<file path="config.mk">
export PLATFORM = ihp-sg13g2
export DESIGN_NAME = dde_deser_flat
export DESIGN_NICKNAME = d
export VERILOG_FILES = /design/src/rtl/dde_pkg.sv /design/src/rtl/dde_deser_if.sv /design/src/rtl/dde_fifo.sv /design/src/rtl/dde_deser.sv /design/src/flat_wrapper.sv
export SDC_FILE = /design/constraint.sdc
export NUM_CORES = 1
export LEC_CHECK = 0
export BUFFER_PORTS_ARGS = -buffer_cell sg13g2_buf_2
export CORE_AREA = 18 18 132 135
export CTS_BUF_LIST = sg13g2_buf_8
export CTS_CLUSTER_SIZE = 8
export DETAILED_ROUTE_END_ITERATION = 12
export DIE_AREA = 0 0 150 153
export GPL_ROUTABILITY_DRIVEN = 0
export SLEW_MARGIN = 20
export SYNTH_ARGS = -nofsm -noshare
export SYNTH_HDL_FRONTEND = slang
export SYNTH_HIERARCHICAL = 1
export SYNTH_SLANG_ARGS = --single-unit
</file>
<file path="constraint.sdc">
create_clock -name clk -period 2.9 [get_ports clk]
set_clock_uncertainty 0.05 [all_clocks]
set_input_delay 0.29 -clock clk [delete_from_list [all_inputs] [get_ports clk]]
set_output_delay 0.29 -clock clk [all_outputs]
set_load 0.03 [all_outputs]
</file>
<file path="src/rtl/dde_pkg.sv">
// Shared types and helpers for the dual-edge deserializer.
package dde_pkg;

  // Word-assembly FSM states.
  typedef enum logic {
    IDLE = 1'b0,
    ASM  = 1'b1
  } state_t;

  // Default word width and the matching number of bit pairs per word.
  localparam int WORD_W_DEF = 8;
  localparam int PAIRS      = WORD_W_DEF / 2;

  // Ceiling log2 for elaboration-time sizing.
  function automatic int clog2(input int n);
    int r;
    r = 0;
    while ((1 << r) < n) r = r + 1;
    return r;
  endfunction

  // Pair-counter width; never narrower than one bit.
  function automatic int cnt_w(input int pairs);
    return (clog2(pairs) < 1) ? 1 : clog2(pairs);
  endfunction

endpackage

</file>
<file path="src/rtl/dde_deser_if.sv">
// Output word stream of the deserializer.
// Handshake: a word transfers on a rising clk edge where out_valid and
// out_ready are both 1. out_valid never depends on out_ready, and out_data
// stays stable while out_valid=1 and the word has not transferred.
interface dde_deser_if #(
  parameter int WORD_W = 8
) ();
  logic              out_valid;
  logic              out_ready;
  logic [WORD_W-1:0] out_data;

  modport master (output out_valid, output out_data, input out_ready);
  modport slave  (input out_valid, input out_data, output out_ready);
endinterface

</file>
<file path="src/rtl/dde_fifo.sv">
// Small first-word-fall-through FIFO with a registered head word.
module dde_fifo
  import dde_pkg::*;
#(
  parameter int WORD_W = 8,
  parameter int DEPTH  = 2
) (
  input  logic              clk,
  input  logic              rst_n,
  input  logic              push_i,
  input  logic [WORD_W-1:0] push_data_i,
  input  logic              pop_i,
  output logic [WORD_W-1:0] head_o,
  output logic              empty_o,
  output logic              full_o
);

  localparam int AW = clog2(DEPTH);

  logic [WORD_W-1:0] mem_q [DEPTH];
  logic [AW:0]       wr_q, wr_d;
  logic [AW:0]       rd_q, rd_d;
  logic [WORD_W-1:0] head_q, head_d;
  logic              pop_ok;
  logic              push_ok;

  // Extra pointer MSB distinguishes full from empty when indices match.
  assign empty_o = (wr_q == rd_q);
  assign full_o  = (wr_q[AW] != rd_q[AW]) && (wr_q[AW-1:0] == rd_q[AW-1:0]);

  // A pop on the same edge frees a slot, so a push into a full FIFO succeeds.
  assign pop_ok  = pop_i && !empty_o;
  assign push_ok = push_i && (!full_o || pop_ok);

  // Next pointers and next head word; a word written this edge that becomes
  // the head is forwarded directly since the array is not updated yet.
  always_comb begin
    wr_d   = wr_q + (AW+1)'(push_ok);
    rd_d   = rd_q + (AW+1)'(pop_ok);
    head_d = mem_q[rd_d[AW-1:0]];
    if (wr_d == rd_d) begin
      head_d = '0;
    end else if (push_ok && (wr_q[AW-1:0] == rd_d[AW-1:0])) begin
      head_d = push_data_i;
    end
  end

  // Storage array write.
  always_ff @(posedge clk) begin
    if (push_ok) mem_q[wr_q[AW-1:0]] <= push_data_i;
  end

  // Pointers and registered head.
  always_ff @(posedge clk or negedge rst_n) begin
    if (!rst_n) begin
      wr_q   <= '0;
      rd_q   <= '0;
      head_q <= '0;
    end else begin
      wr_q   <= wr_d;
      rd_q   <= rd_d;
      head_q <= head_d;
    end
  end

  assign head_o = head_q;

endmodule

</file>
<file path="src/rtl/dde_deser.sv">
// Dual-edge deserializer: captures one bit per clk edge, assembles framed
// words on posedge and queues them for a valid/ready consumer.
module dde_deser
  import dde_pkg::*;
#(
  parameter int WORD_W = 8,
  parameter int DEPTH  = 2
) (
  input  logic        clk,
  input  logic        rst_n,
  input  logic        din,
  input  logic        din_en,
  input  logic        sof,
  input  logic        clr_err,
  output logic        ovf,
  output logic        frm_err,
  output state_t      dbg_state,
  dde_deser_if.master out_if
);

  localparam int NP = WORD_W / 2;
  localparam int CW = cnt_w(NP);
  localparam logic [CW-1:0] LAST = CW'(NP - 1);

  logic              p_bit_q, n_bit_q, en_q, sof_q;
  state_t            state_q, state_d;
  logic [CW-1:0]     cnt_q, cnt_d;
  logic [WORD_W-1:0] shreg_q, shreg_d;
  logic              push;
  logic              frm_set;
  logic              ovf_set;
  logic              fifo_empty, fifo_full;
  logic [WORD_W-1:0] fifo_head;
  logic [1:0]        pair;

  // Rising-edge capture: first bit of the pair plus its qualifiers.
  always_ff @(posedge clk or negedge rst_n) begin
    if (!rst_n) begin
      p_bit_q <= 1'b0;
      en_q    <= 1'b0;
      sof_q   <= 1'b0;
    end else begin
      p_bit_q <= din;
      en_q    <= din_en;
      sof_q   <= sof & din_en;
    end
  end

  // Falling-edge capture: second bit of the pair.
  always_ff @(negedge clk or negedge rst_n) begin
    if (!rst_n) n_bit_q <= 1'b0;
    else        n_bit_q <= din;
  end

  // The earlier (rising-edge) bit lands in the lower position.
  assign pair = {n_bit_q, p_bit_q};

  // Word assembly: next state, pair slot, word completion and framing error.
  always_comb begin
    state_d = state_q;
    cnt_d   = cnt_q;
    shreg_d = shreg_q;
    push    = 1'b0;
    frm_set = 1'b0;
    if (en_q) begin
      case (state_q)
        IDLE: begin
          if (sof_q) begin
            shreg_d      = '0;
            shreg_d[1:0] = pair;
            cnt_d        = CW'(1);
            state_d      = ASM;
          end
        end
        ASM: begin
          if (sof_q) begin
            if (cnt_q != '0) frm_set = 1'b1;
            shreg_d      = '0;
            shreg_d[1:0] = pair;
            cnt_d        = CW'(1);
          end else begin
            // A fresh word starts from a clean register.
            if (cnt_q == '0) shreg_d = '0;
            shreg_d[{cnt_q, 1'b0} +: 2] = pair;
            if (cnt_q == LAST) begin
              push  = 1'b1;
              cnt_d = '0;
            end else begin
              cnt_d = cnt_q + CW'(1);
            end
          end
        end
        default: state_d = IDLE;
      endcase
    end
  end

  // FSM state, pair counter and shift register.
  always_ff @(posedge clk or negedge rst_n) begin
    if (!rst_n) begin
      state_q <= IDLE;
      cnt_q   <= '0;
      shreg_q <= '0;
    end else begin
      state_q <= state_d;
      cnt_q   <= cnt_d;
      shreg_q <= shreg_d;
    end
  end

  // A completed word is lost only if the FIFO is full and not popping.
  assign ovf_set = push && fifo_full && !(out_if.out_ready && !fifo_empty);

  // Sticky error flags; a set event wins over a same-edge clear.
  always_ff @(posedge clk or negedge rst_n) begin
    if (!rst_n) begin
      ovf     <= 1'b0;
      frm_err <= 1'b0;
    end else begin
      if (ovf_set)      ovf <= 1'b1;
      else if (clr_err) ovf <= 1'b0;
      if (frm_set)      frm_err <= 1'b1;
      else if (clr_err) frm_err <= 1'b0;
    end
  end

  dde_fifo #(
    .WORD_W (WORD_W),
    .DEPTH  (DEPTH)
  ) u_fifo (
    .clk         (clk),
    .rst_n       (rst_n),
    .push_i      (push),
    .push_data_i (shreg_d),
    .pop_i       (out_if.out_ready),
    .head_o      (fifo_head),
    .empty_o     (fifo_empty),
    .full_o      (fifo_full)
  );

  assign out_if.out_valid = !fifo_empty;
  assign out_if.out_data  = fifo_head;
  assign dbg_state        = state_q;

endmodule

</file>
<file path="src/flat_wrapper.sv">
// flat-port wrapper written by rule: the top's interface ports become plain ports
module dde_deser_flat import dde_pkg::*;
#(
  parameter int WORD_W = 8,
  parameter int DEPTH  = 2
)
  (clk, rst_n, din, din_en, sof, clr_err, ovf, frm_err, dbg_state, out_if_out_valid, out_if_out_data, out_if_out_ready);
  dde_deser_if #(.WORD_W(WORD_W)) out_if_i ();
  input  logic clk;
  input  logic rst_n;
  input  logic din;
  input  logic din_en;
  input  logic sof;
  input  logic clr_err;
  output logic ovf;
  output logic frm_err;
  output state_t dbg_state;
  output wire logic [$bits(out_if_i.out_valid)-1:0] out_if_out_valid;
  output wire logic [$bits(out_if_i.out_data)-1:0] out_if_out_data;
  input wire logic [$bits(out_if_i.out_ready)-1:0] out_if_out_ready;
  assign out_if_out_valid = out_if_i.out_valid;
  assign out_if_out_data = out_if_i.out_data;
  assign out_if_i.out_ready = out_if_out_ready;
  dde_deser #(.WORD_W(WORD_W), .DEPTH(DEPTH)) u_core (.clk(clk), .rst_n(rst_n), .din(din), .din_en(din_en), .sof(sof), .clr_err(clr_err), .ovf(ovf), .frm_err(frm_err), .dbg_state(dbg_state), .out_if(out_if_i));
endmodule
</file>
=== Yosys cells after proc, flatten, opt, wreduce, memory -nomap -nowiden ===
Memory sizes are Yosys's and may differ from the RTL's.
Cells that the tools add are included.

* Register bits: 29
* Bits in latches: 0
* Memory bits (writable): 16
* ROM bits: 0
* Input bits: 7
* Output and inout port bits: 12
* Word-level logic and storage cells: 73
* Memories: 1

* Add/subtract/negate cells: 4
* Multipliers: 0
* Divide/modulo/power cells: 0
* Magnitude comparators: 0
* Eq/ne operators: 7
* Shift-type cells: 2
* Multiplexer cells: 30
* Bitwise logic cells: 2
* Reductions and logical operators: 15

{| class="wikitable"
|+ Memory list
! memory !! words !! width !! read ports !! clocked after memory_dff !! write ports !! RTL line !! text
|-
| u_core.u_fifo.mem_q || 2 || 8 || 1 || 0 || 1 || dde_fifo.sv:20 || <nowiki>logic [WORD_W-1:0] mem_q [DEPTH];</nowiki>
|}

{| class="wikitable"
|+ Operators with widths
! operator !! number
|-
| $mux 8 || 9
|-
| $pmux 8 s2 || 1
|-
| $mux 1 || 15
|-
| $bwmux 8 || 1
|-
| $shift 2x5->8 const A || 1
|-
| $shiftx 2x5->8 || 1
|-
| $logic_and 1x1->1 || 6
|-
| $mux 2 || 3
|-
| $reduce_bool 2->1 || 3
|-
| $neg 3->5 || 1
|-
| $add 2x1->2 || 2
|-
| $eq 2x2->1 || 2
|-
| $pmux 2 s2 || 1
|-
| $logic_not 1->1 || 3
|-
| $add 2x1->2 const B || 1
|-
| $eq 1x1->1 || 2
|-
| $eq 2x2->1 const B || 1
|-
| $logic_not 2->1 || 1
|-
| $ne 2x1->1 const B || 1
|-
| $reduce_and 2->1 || 1
|-
| $and 1x1->1 || 1
|-
| $logic_or 1x1->1 || 1
|-
| $ne 1x1->1 || 1
|-
| $not 1->1 || 1
|}

=== Longest topological paths before layout ===
Gate-level depths: netlist of run 1.

* Word-level depth: 11
* Gate-level depth with buffers: 8
* Gate-level depth less buffers: 7

=== Modules after synthesis ===
Netlist of run 1, hierarchy kept.

{| class="wikitable"
|+ By module, submodules not included
! module !! instances !! cells each !! area each (um^2) !! sequential area each (um^2)
|-
| dde_fifo || 1 || 118 || 2404.0 || 1371.7
|-
| dde_deser || 1 || 75 || 1393.4 || 832.8
|}

==> metrics.txt, run 1 <==
CTS H-tree depth=3; # resized after CTS=0; layout cell share with drive strength beyond 1=14.3%; #FFs+latches synth=45; status=completed; library cells used by synthesis=31; area growth from synthesis to layout=12.9%; CTS tree=built; Final Hold Vio Count=0; cell area after synthesis=0.00380 mm²; CP required=2.87 ns; vias in the first global route=1555; CP Data Arrival Time=2.37 ns; Buf+Inv Stages, Crit Path=2; crit-path most repeated cell=inv_1; r2r setup slk=0.50 ns; leakage=0.558 µW; critical path fanouts, max=4; TNS Setup=0 ns; row cnt=30; Post-route DRC=0; most common cell after layout, fill and taps aside=dfrbpq_1; Post-Syn Area per Cell=19.7 µm²; number of tapcells=0; cts-stage hold buffer count=0; share of the synthesized area in the top cell type=58.1%; sequential fraction of the synthesis area=58.1%; Pins Over Slew Limit=0; DR vias/cell=6.01; Worst Hold End=u_core/p_bit_q$_DFF_PN0_; post-route worst setup slack=0.504 ns; initial antenna violation count=0; peak supply drop=0.00538 V; Hold Crit Class=input port to register; Worst-Skew Late Latency=0.20 ns; RR Endpoint=u_core/u_fifo/head_o[5]$_DFF_PN0_; DPL Wire Length=4410 µm; family with the most delay on the worst path=compound AO/OA/AOI/OAI gates; Max Cap Viol=0; most frequent cells in the layout=dfrbpq_1, inv_1, mux2_1; Compound-Gate Fraction of Synth Area=11.2%; Slew headroom=81.8%; worst r2r path cells=5; Avg WL per Cell=25.0 µm; Startpoint Class=register; hold_ws=0.161 ns; CTS buffer count=9; worst path cell trace=inv_1, nor4_1, a21o_1, inv_1, a221oi_1; gr usage total=3.93%; XOR/XNOR Fraction of Synth Area=1.53%; synth top area cells=dfrbpq_1, mux2_1, nand2_1; DRT antenna net count=0; multiplexer share of the synthesized area=9.56%; Finish-stage setup viols=0; Post-Syn Instances=193; Critical Path Max Stage Delay=0.21 ns; largest net degree at the start of global routing=9; residual overflow from global routing=0; drt first pass iters=4; first-pass GRT wire length=9880 µm; Core Area=0.0129 mm²; first-iteration detailed-routing DRC count=64; Worst Max-Slew Pin Slew=0.457 ns; Die Height=153 µm; slowest CP cell=dfrbpq_1; r2r startpoint=u_core/n_bit_q$_DFF_NN0_; clk slew on worst S/H paths=0.03 ns; # nets final=249; Yosys warnings=5; crit end category=register; RSZ-0062 raised after global routing=no; CP Class=register to register; clock buffer depth=2; HP Start=din; I/O Buffers=18; Power Dens Cells=499 mW/mm²; WHS Path Cells=1; vias=1466; Fill cells=832; Setup Buffers After CTS=0; diodes inserted=0; worst slack at placement=0.543 ns; Sink Count=45; I/O pin count=19; die area=0.0230 mm²; Routed WL=6100 µm; initial core utilization=29.4%; main combinational cell family by area after synthesis=simple AND/OR/NAND/NOR gates; cell taking the most area after synthesis=dfrbpq_1; max-fanout violation count=0; Die W=150 µm; root buffer cell=buf_8; post-synthesis simple-gate area fraction=13.4%
==> sequential cells by signal (all words and copies together), names as in the netlist, 2 cells and up <==
register / count
u_core/cnt_q: 2
u_core/shreg_q: 8
u_core/u_fifo/head_o: 8
u_core/u_fifo/mem_q: 16
u_core/u_fifo/rd_q: 2
u_core/u_fifo/wr_q: 2
==> worst max path at each step <==
stage	start	cells after the start	end	slack, ns
floorplan	u_core/n_bit_q$_DFF_NN0_	5	u_core/u_fifo/head_o[5]$_DFF_PN0_	0.65
global placement	u_core/n_bit_q$_DFF_NN0_	5	u_core/u_fifo/head_o[5]$_DFF_PN0_	0.57
detailed placement	u_core/n_bit_q$_DFF_NN0_	5	u_core/u_fifo/head_o[5]$_DFF_PN0_	0.54
CTS	u_core/n_bit_q$_DFF_NN0_	5	u_core/u_fifo/head_o[5]$_DFF_PN0_	0.50
global route	u_core/n_bit_q$_DFF_NN0_	5	u_core/u_fifo/head_o[5]$_DFF_PN0_	0.41
finish	u_core/n_bit_q$_DFF_NN0_	5	u_core/u_fifo/head_o[5]$_DFF_PN0_	0.50
==> synthesized netlist by cell type <==
library cell,instances
dfrbpq_1,45
inv_1,22
mux2_1,20
nand2_1,17
a21oi_1,10
o21ai_1,10
a221oi_1,8
nand2b_1,7
nand4_1,6
nor2_1,5
a21o_1,4
a21oi_2,3
a22oi_1,3
and2_1,3
nand3_1,3
nor3_1,3
nor4_1,3
xor2_1,3
buf_2,2
buf_4,2
buf_8,2
nor2b_1,2
or2_1,2
and3_1,1
inv_8,1
nand2_2,1
nor2_2,1
nor2b_2,1
nor4_2,1
tiehi,1
xnor2_1,1
==> where the power goes <==
group	switching [µW]	internal (µW)	total [µW]
registers	71.0	1110	1180
logic	339	227	566
clock network	159	233	392
total	568	1570	2140
==> layer usage <==
metal | routed length [µm] | up-vias | GRT usage, %
Metal1 | - | 785 | -
Metal3 | 2740 | 19 | 6.40
Metal5 | 15 | - | 0
Metal4 | 86 | 2 | 0
Metal2 | 3260 | 660 | 9.59
==> per-stage QoR <==
| stage | std cells | total power, µW | area (µm²) | utilization (%) |
|---|---|---|---|---|
| 3_5_place_dp | 231 | 1760 | 4060 | 31.4 |
| 2_1_floorplan | 208 | 1620 | 3910 | - |
| 5_1_grt | 244 | 2260 | 4290 | 33.2 |
| 6_report | 244 | 2140 | 4290 | 33.2 |
| 4_1_cts | 244 | 2150 | 4290 | 33.2 |
| 3_3_place_gp | 231 | 1740 | 4060 | 31.4 |
==> layout make-up <==
cell class | instances | area (µm²) | share of cell area, %
Tie cell | 16 | 116 | 2.71
Multi-Input combinational cell | 118 | 1350 | 31.6
Clock inverter | 5 | 27.2 | 0.635
Inverter | 22 | 132 | 3.09
Clock buffer | 9 | 212 | 4.95
Sequential cell | 45 | 2200 | 51.4
Timing Repair Buffer | 29 | 243 | 5.67
==> kinds of logic after synthesis <==
kind of cell / count (synthesis)
xor gates and xnor gates: 4
buffers and inverters: 29
and+or+nand+nor: 56
muxes: 20
DFF: 45
AOI/OAI and AO/OA: 38
other: 1
Power figures use the tool's default switching activity.
==> run 2: changes to the inputs <==
clock period = 2.1 ns   (was 2.9 ns; I/O delays follow)
==> metrics.txt, run 2 (synthesis results as in run 1) <==
Slew headroom=88.5% (+6.8 points); max-fanout violation count=0 (unchanged); DRT antenna net count=0 (unchanged); status=completed; CTS H-tree depth=3 (unchanged); area growth from synthesis to layout=13.3%; worst r2r path cells=5 (unchanged); die area=0.0230 mm² (unchanged); residual overflow from global routing=0 (unchanged); CP Class=register to register; row cnt=30 (unchanged); Finished Layout Cells=246 (+0.82%); most common cell after layout, fill and taps aside=dfrbpq_1; Pins Over Slew Limit=0 (unchanged); CP startpoint=u_core/n_bit_q$_DFF_NN0_; leakage=0.556 µW (-0.46%); initial core utilization=29.4% (unchanged); Sink Count=45 (unchanged); Avg WL per Cell=25.2 µm (+0.60%); Finish-stage setup viols=0 (unchanged); CP Data Arrival Time=1.98 ns (-0.39 ns); Hold Crit Class=input port to register; Startpoint Class=register; drt first pass iters=4 (unchanged); # resized after CTS=0 (unchanged); Area after DPL=0.00407 mm² (+0.36%); fin util=33.4% (+0.11 points); # nets final=251 (+0.80%); diodes inserted=0 (unchanged); Die W=150 µm (unchanged); I/O Buffers=18 (unchanged); CTS buffer count=9 (unchanged); vias=1499 (+2.3%); Worst Max-Slew Pin Slew=0.288 ns (-0.169 ns); Routed WL=6190 µm (+1.4%); RR Endpoint=u_core/u_fifo/head_o[5]$_DFF_PN0_; fin area=0.00430 mm² (+0.34%); clock buffer depth=2 (unchanged); Metal4 WL post-DR=141 µm (+64%); Setup crit end=u_core/u_fifo/head_o[5]$_DFF_PN0_; critical path fanouts, max=4 (unchanged); RSZ-0062 raised after global routing=no; Final Hold Vio Count=0 (unchanged); r2r setup slk=0.10 ns (-0.40 ns); initial antenna violation count=0 (unchanged); first-pass GRT wire length=9860 µm (-0.22%); TNS Setup=0 ns (unchanged); Metal2 wire length=3260 µm (unchanged); peak supply drop=0.0267 V (+400%); first-iteration detailed-routing DRC count=101 (+58%); most frequent cells in the layout=dfrbpq_1, inv_1, mux2_1; layout cell share with drive strength beyond 1=14.2% (-0.12 points); number of tapcells=0 (unchanged); gr usage total=3.87% (-0.052 points); crit end category=register; Worst-Skew Late Latency=0.21 ns (about the same); DPL Wire Length=4490 µm (+1.7%); Core Area=0.0129 mm² (unchanged); Max Cap Viol=0 (unchanged); Largest register FFs=16 (unchanged); clk slew on worst S/H paths=0.03 ns (about the same); CTS tree=built; cts-stage hold buffer count=0 (unchanged); I/O pin count=19 (unchanged); Power Dens Cells=689 mW/mm² (+38%); Fill cells=835 (+0.36%); DR vias/cell=6.09 (+1.4%); Post-route DRC=0 (unchanged); WL Metal3=2790 µm (+1.8%); vias in the first global route=1568 (+0.84%); Setup Buffers After CTS=0 (unchanged); Placed Cells incl. Taps=233 (+0.87%); largest net degree at the start of global routing=9 (unchanged); r2r startpoint=u_core/n_bit_q$_DFF_NN0_; root buffer cell=buf_8; CP required=2.08 ns (-0.79 ns); Die Height=153 µm (unchanged)
run 2: layout make-up:
| cell class | count | area [µm²] | area share (%) |
|---|---|---|---|
| multi-input combinational | 118 | 1350 | 31.5 |
| tie | 16 | 116 | 2.70 |
| sequential | 45 | 2200 | 51.2 |
| clock buffer | 9 | 212 | 4.93 |
| inverter | 22 | 132 | 3.08 |
| clock inverter | 5 | 27.2 | 0.632 |
| timing repair buffer | 31 | 258 | 5.99 |
run 2: critical path: stages (launching register included):
cell      delay [ns]
dfrbpq_1        0.21
inv_1           0.04
nor4_1          0.16
a21o_1          0.14
inv_1           0.04
a221oi_1        0.13
run 2: per-layer routing:
metal,vias to the layer above,part of all wire [%],track usage (%)
Metal1,790,-,-
Metal2,679,53,9.43
Metal3,30,45,6.34
Metal4,0,2.3,0
Metal5,-,0,0
run 2: worst min path at each step:
stage	depth (start not counted)	slack, ns	start	endpoint
after floorplan	0	0.19	din_en	u_core/en_q$_DFF_PN0_
after global placement	2	0.24	u_core/u_fifo/mem_q[0][3]$_DFFE_PP_	u_core/u_fifo/head_o[3]$_DFF_PN0_
after detailed placement	2	0.25	u_core/frm_err$_DFFE_PN0P_	u_core/frm_err$_DFFE_PN0P_
after CTS	1	0.07	din_en	u_core/en_q$_DFF_PN0_
after global routing	1	0.07	din_en	u_core/en_q$_DFF_PN0_
final	1	0.08	din_en	u_core/en_q$_DFF_PN0_
run 2: report_power, final:
part / switching [µW] / internal [µW] / total (µW)
logic: 478 / 318 / 796
registers: 99.3 / 1530 / 1630
clock network: 216 / 322 / 539
run 2: stage by stage:
step           hold slack [ns]  setup WS [ns]  power [µW]
2_1_floorplan            0.192          0.245        2240
3_3_place_gp             0.238          0.189        2420
3_5_place_dp             0.245          0.172        2440
4_1_cts                 0.0737          0.128        2980
5_1_grt                 0.0665         0.0683        3120
6_report                0.0826          0.104        2970
==> run 3: changes to the inputs <==
PLACE_DENSITY = 0.58   (was default)
==> metrics.txt, run 3 (synthesis results as in run 1) <==
status=completed; initial core utilization=29.4% (unchanged); I/O Buffers=18 (unchanged); Finish-stage setup viols=0 (unchanged); CP required=2.08 ns (about the same); Startpoint Class=register; Largest register FFs=16 (unchanged); Internal=2170 µW (about the same); Flop pwr share=54.8% (-0.2 points); cts-stage hold buffer count=0 (unchanged); first-iteration detailed-routing DRC count=69 (-32%); Die Height=153 µm (unchanged); Sink Count=45 (unchanged); CP Class=register to register; critical path fanouts, max=4 (unchanged); Die W=150 µm (unchanged); TNS Setup=0 ns (unchanged); Power Dens Cells=692 mW/mm² (+0.37%); Setup Buffers After CTS=0 (unchanged); Final Hold Vio Count=0 (unchanged); drt first pass iters=4 (unchanged); DR vias/cell=6.14 (+0.81%); Post-route DRC=0 (unchanged); most frequent cells in the layout=dfrbpq_1, inv_1, mux2_1; Core Area=0.0129 mm² (unchanged); CTS H-tree depth=3 (unchanged); Hold Crit Class=input port to register; initial antenna violation count=0 (unchanged); hold_ws=0.0764 ns (-0.00622 ns); row cnt=30 (unchanged); WHS Path Cells=1 (unchanged); HP Start=din_en; area growth from synthesis to layout=13.1%; DRT antenna net count=0 (unchanged); clk slew on worst S/H paths=0.03 ns (about the same); RSZ-0062 raised after global routing=no; Net Sw Power=800 µW (+0.83%); largest net degree at the start of global routing=9 (unchanged); clock buffer depth=2 (unchanged); r2r startpoint=u_core/n_bit_q$_DFF_NN0_; worst r2r path cells=5 (unchanged); # nets final=250 (-0.40%); Finished Layout Cells=245 (-0.41%); Max Cap Viol=0 (unchanged); Worst-Skew Late Latency=0.21 ns (about the same); vias in the first global route=1609 (+2.6%); layout cell share with drive strength beyond 1=14.3% (+0.058 points); # resized after CTS=0 (unchanged); peak supply drop=0.0103 V (-61%); Slew headroom=88.2% (-0.36 points); gr usage total=3.97% (+0.096 points); r2r setup slk=0.1 ns (about the same); diodes inserted=0 (unchanged); Routed WL=6250 µm (+1.1%); Worst Max-Slew Pin Slew=0.297 ns (+0.00894 ns); Pins Over Slew Limit=0 (unchanged); crit end category=register; power share of the combinational group=26.8% (about the same); most common cell after layout, fill and taps aside=dfrbpq_1; Clock power frac=18.4% (+0.2 points); fin util=33.3% (-0.056 points); CTS tree=built; Placed Cells incl. Taps=232 (-0.43%); first-pass GRT wire length=9970 µm (+1.2%); fin area=0.00430 mm² (-0.17%); I/O pin count=19 (unchanged); leakage=0.557 µW (+0.26%); die area=0.0230 mm² (unchanged); Avg WL per Cell=25.5 µm (+1.5%); switching share of power=26.9% (+0.17 points); DPL Wire Length=4460 µm (-0.63%); Worst Hold End=u_core/en_q$_DFF_PN0_; number of tapcells=0 (unchanged); Area after DPL=0.00406 mm² (-0.18%); max-fanout violation count=0 (unchanged); RR Endpoint=u_core/u_fifo/head_o[5]$_DFF_PN0_; root buffer cell=buf_8; CP Data Arrival Time=1.99 ns (about the same); CTS buffer count=9 (unchanged); residual overflow from global routing=0 (unchanged); CP startpoint=u_core/n_bit_q$_DFF_NN0_; vias=1505 (+0.40%)
==> run 3: cell types whose count changed in the layout (fill, tap and decap cells not counted) <==
cell | previous run | this run
buf_1 | 13 | 12
==> run 3: worst max-delay path by stage <==
stage / endpoint / slack [ns] / cells after the start
2_1_floorplan: u_core/u_fifo/head_o[5]$_DFF_PN0_ / 0.25 / 5
3_3_place_gp: u_core/u_fifo/head_o[5]$_DFF_PN0_ / 0.20 / 5
3_5_place_dp: u_core/u_fifo/head_o[5]$_DFF_PN0_ / 0.15 / 5
4_1_cts: u_core/u_fifo/head_o[5]$_DFF_PN0_ / 0.10 / 5
5_1_grt: u_core/u_fifo/head_o[5]$_DFF_PN0_ / 0.02 / 5
6_report: u_core/u_fifo/head_o[5]$_DFF_PN0_ / 0.1 / 5
==> run 3: power by group through the flow <==
stage                     clock (µW)  combinational (µW)  sequential [µW]
after CTS                        561                 800             1630
after global placement          3.55                 786             1640
after global routing             597                 892             1650
after floorplan                 3.55                 587             1650
after detailed placement        3.55                 791             1640
final                            548                 795             1630
==> run 3: through the flow <==
stage | worst slack [ns] | power, µW
after floorplan | 0.245 | 2240
after global placement | 0.197 | 2430
after detailed placement | 0.145 | 2430
after CTS | 0.101 | 2990
after global routing | 0.0163 | 3140
final | 0.0970 | 2970
==> run 3: final cells by class <==
class                      count  area (µm²)
tie                           16         116
clock inverter                 5        27.2
fill                         837        8600
multi-input combinational    118        1350
clock buffer                   9         212
sequential                    45        2200
timing repair buffer          30         250
inverter                      22         132
==> run 3: critical path, cell delays in order, from the launching register on <==
cell	delay (ns)
dfrbpq_1	0.21
inv_1	0.05
nor4_1	0.15
a21o_1	0.14
inv_1	0.04
a221oi_1	0.13
==> run 3: metal layers <==
layer | routed length [µm] | track usage, %
Metal5 | 0 | 0
Metal4 | 130 | 0
Metal3 | 2810 | 6.56
Metal2 | 3310 | 9.59
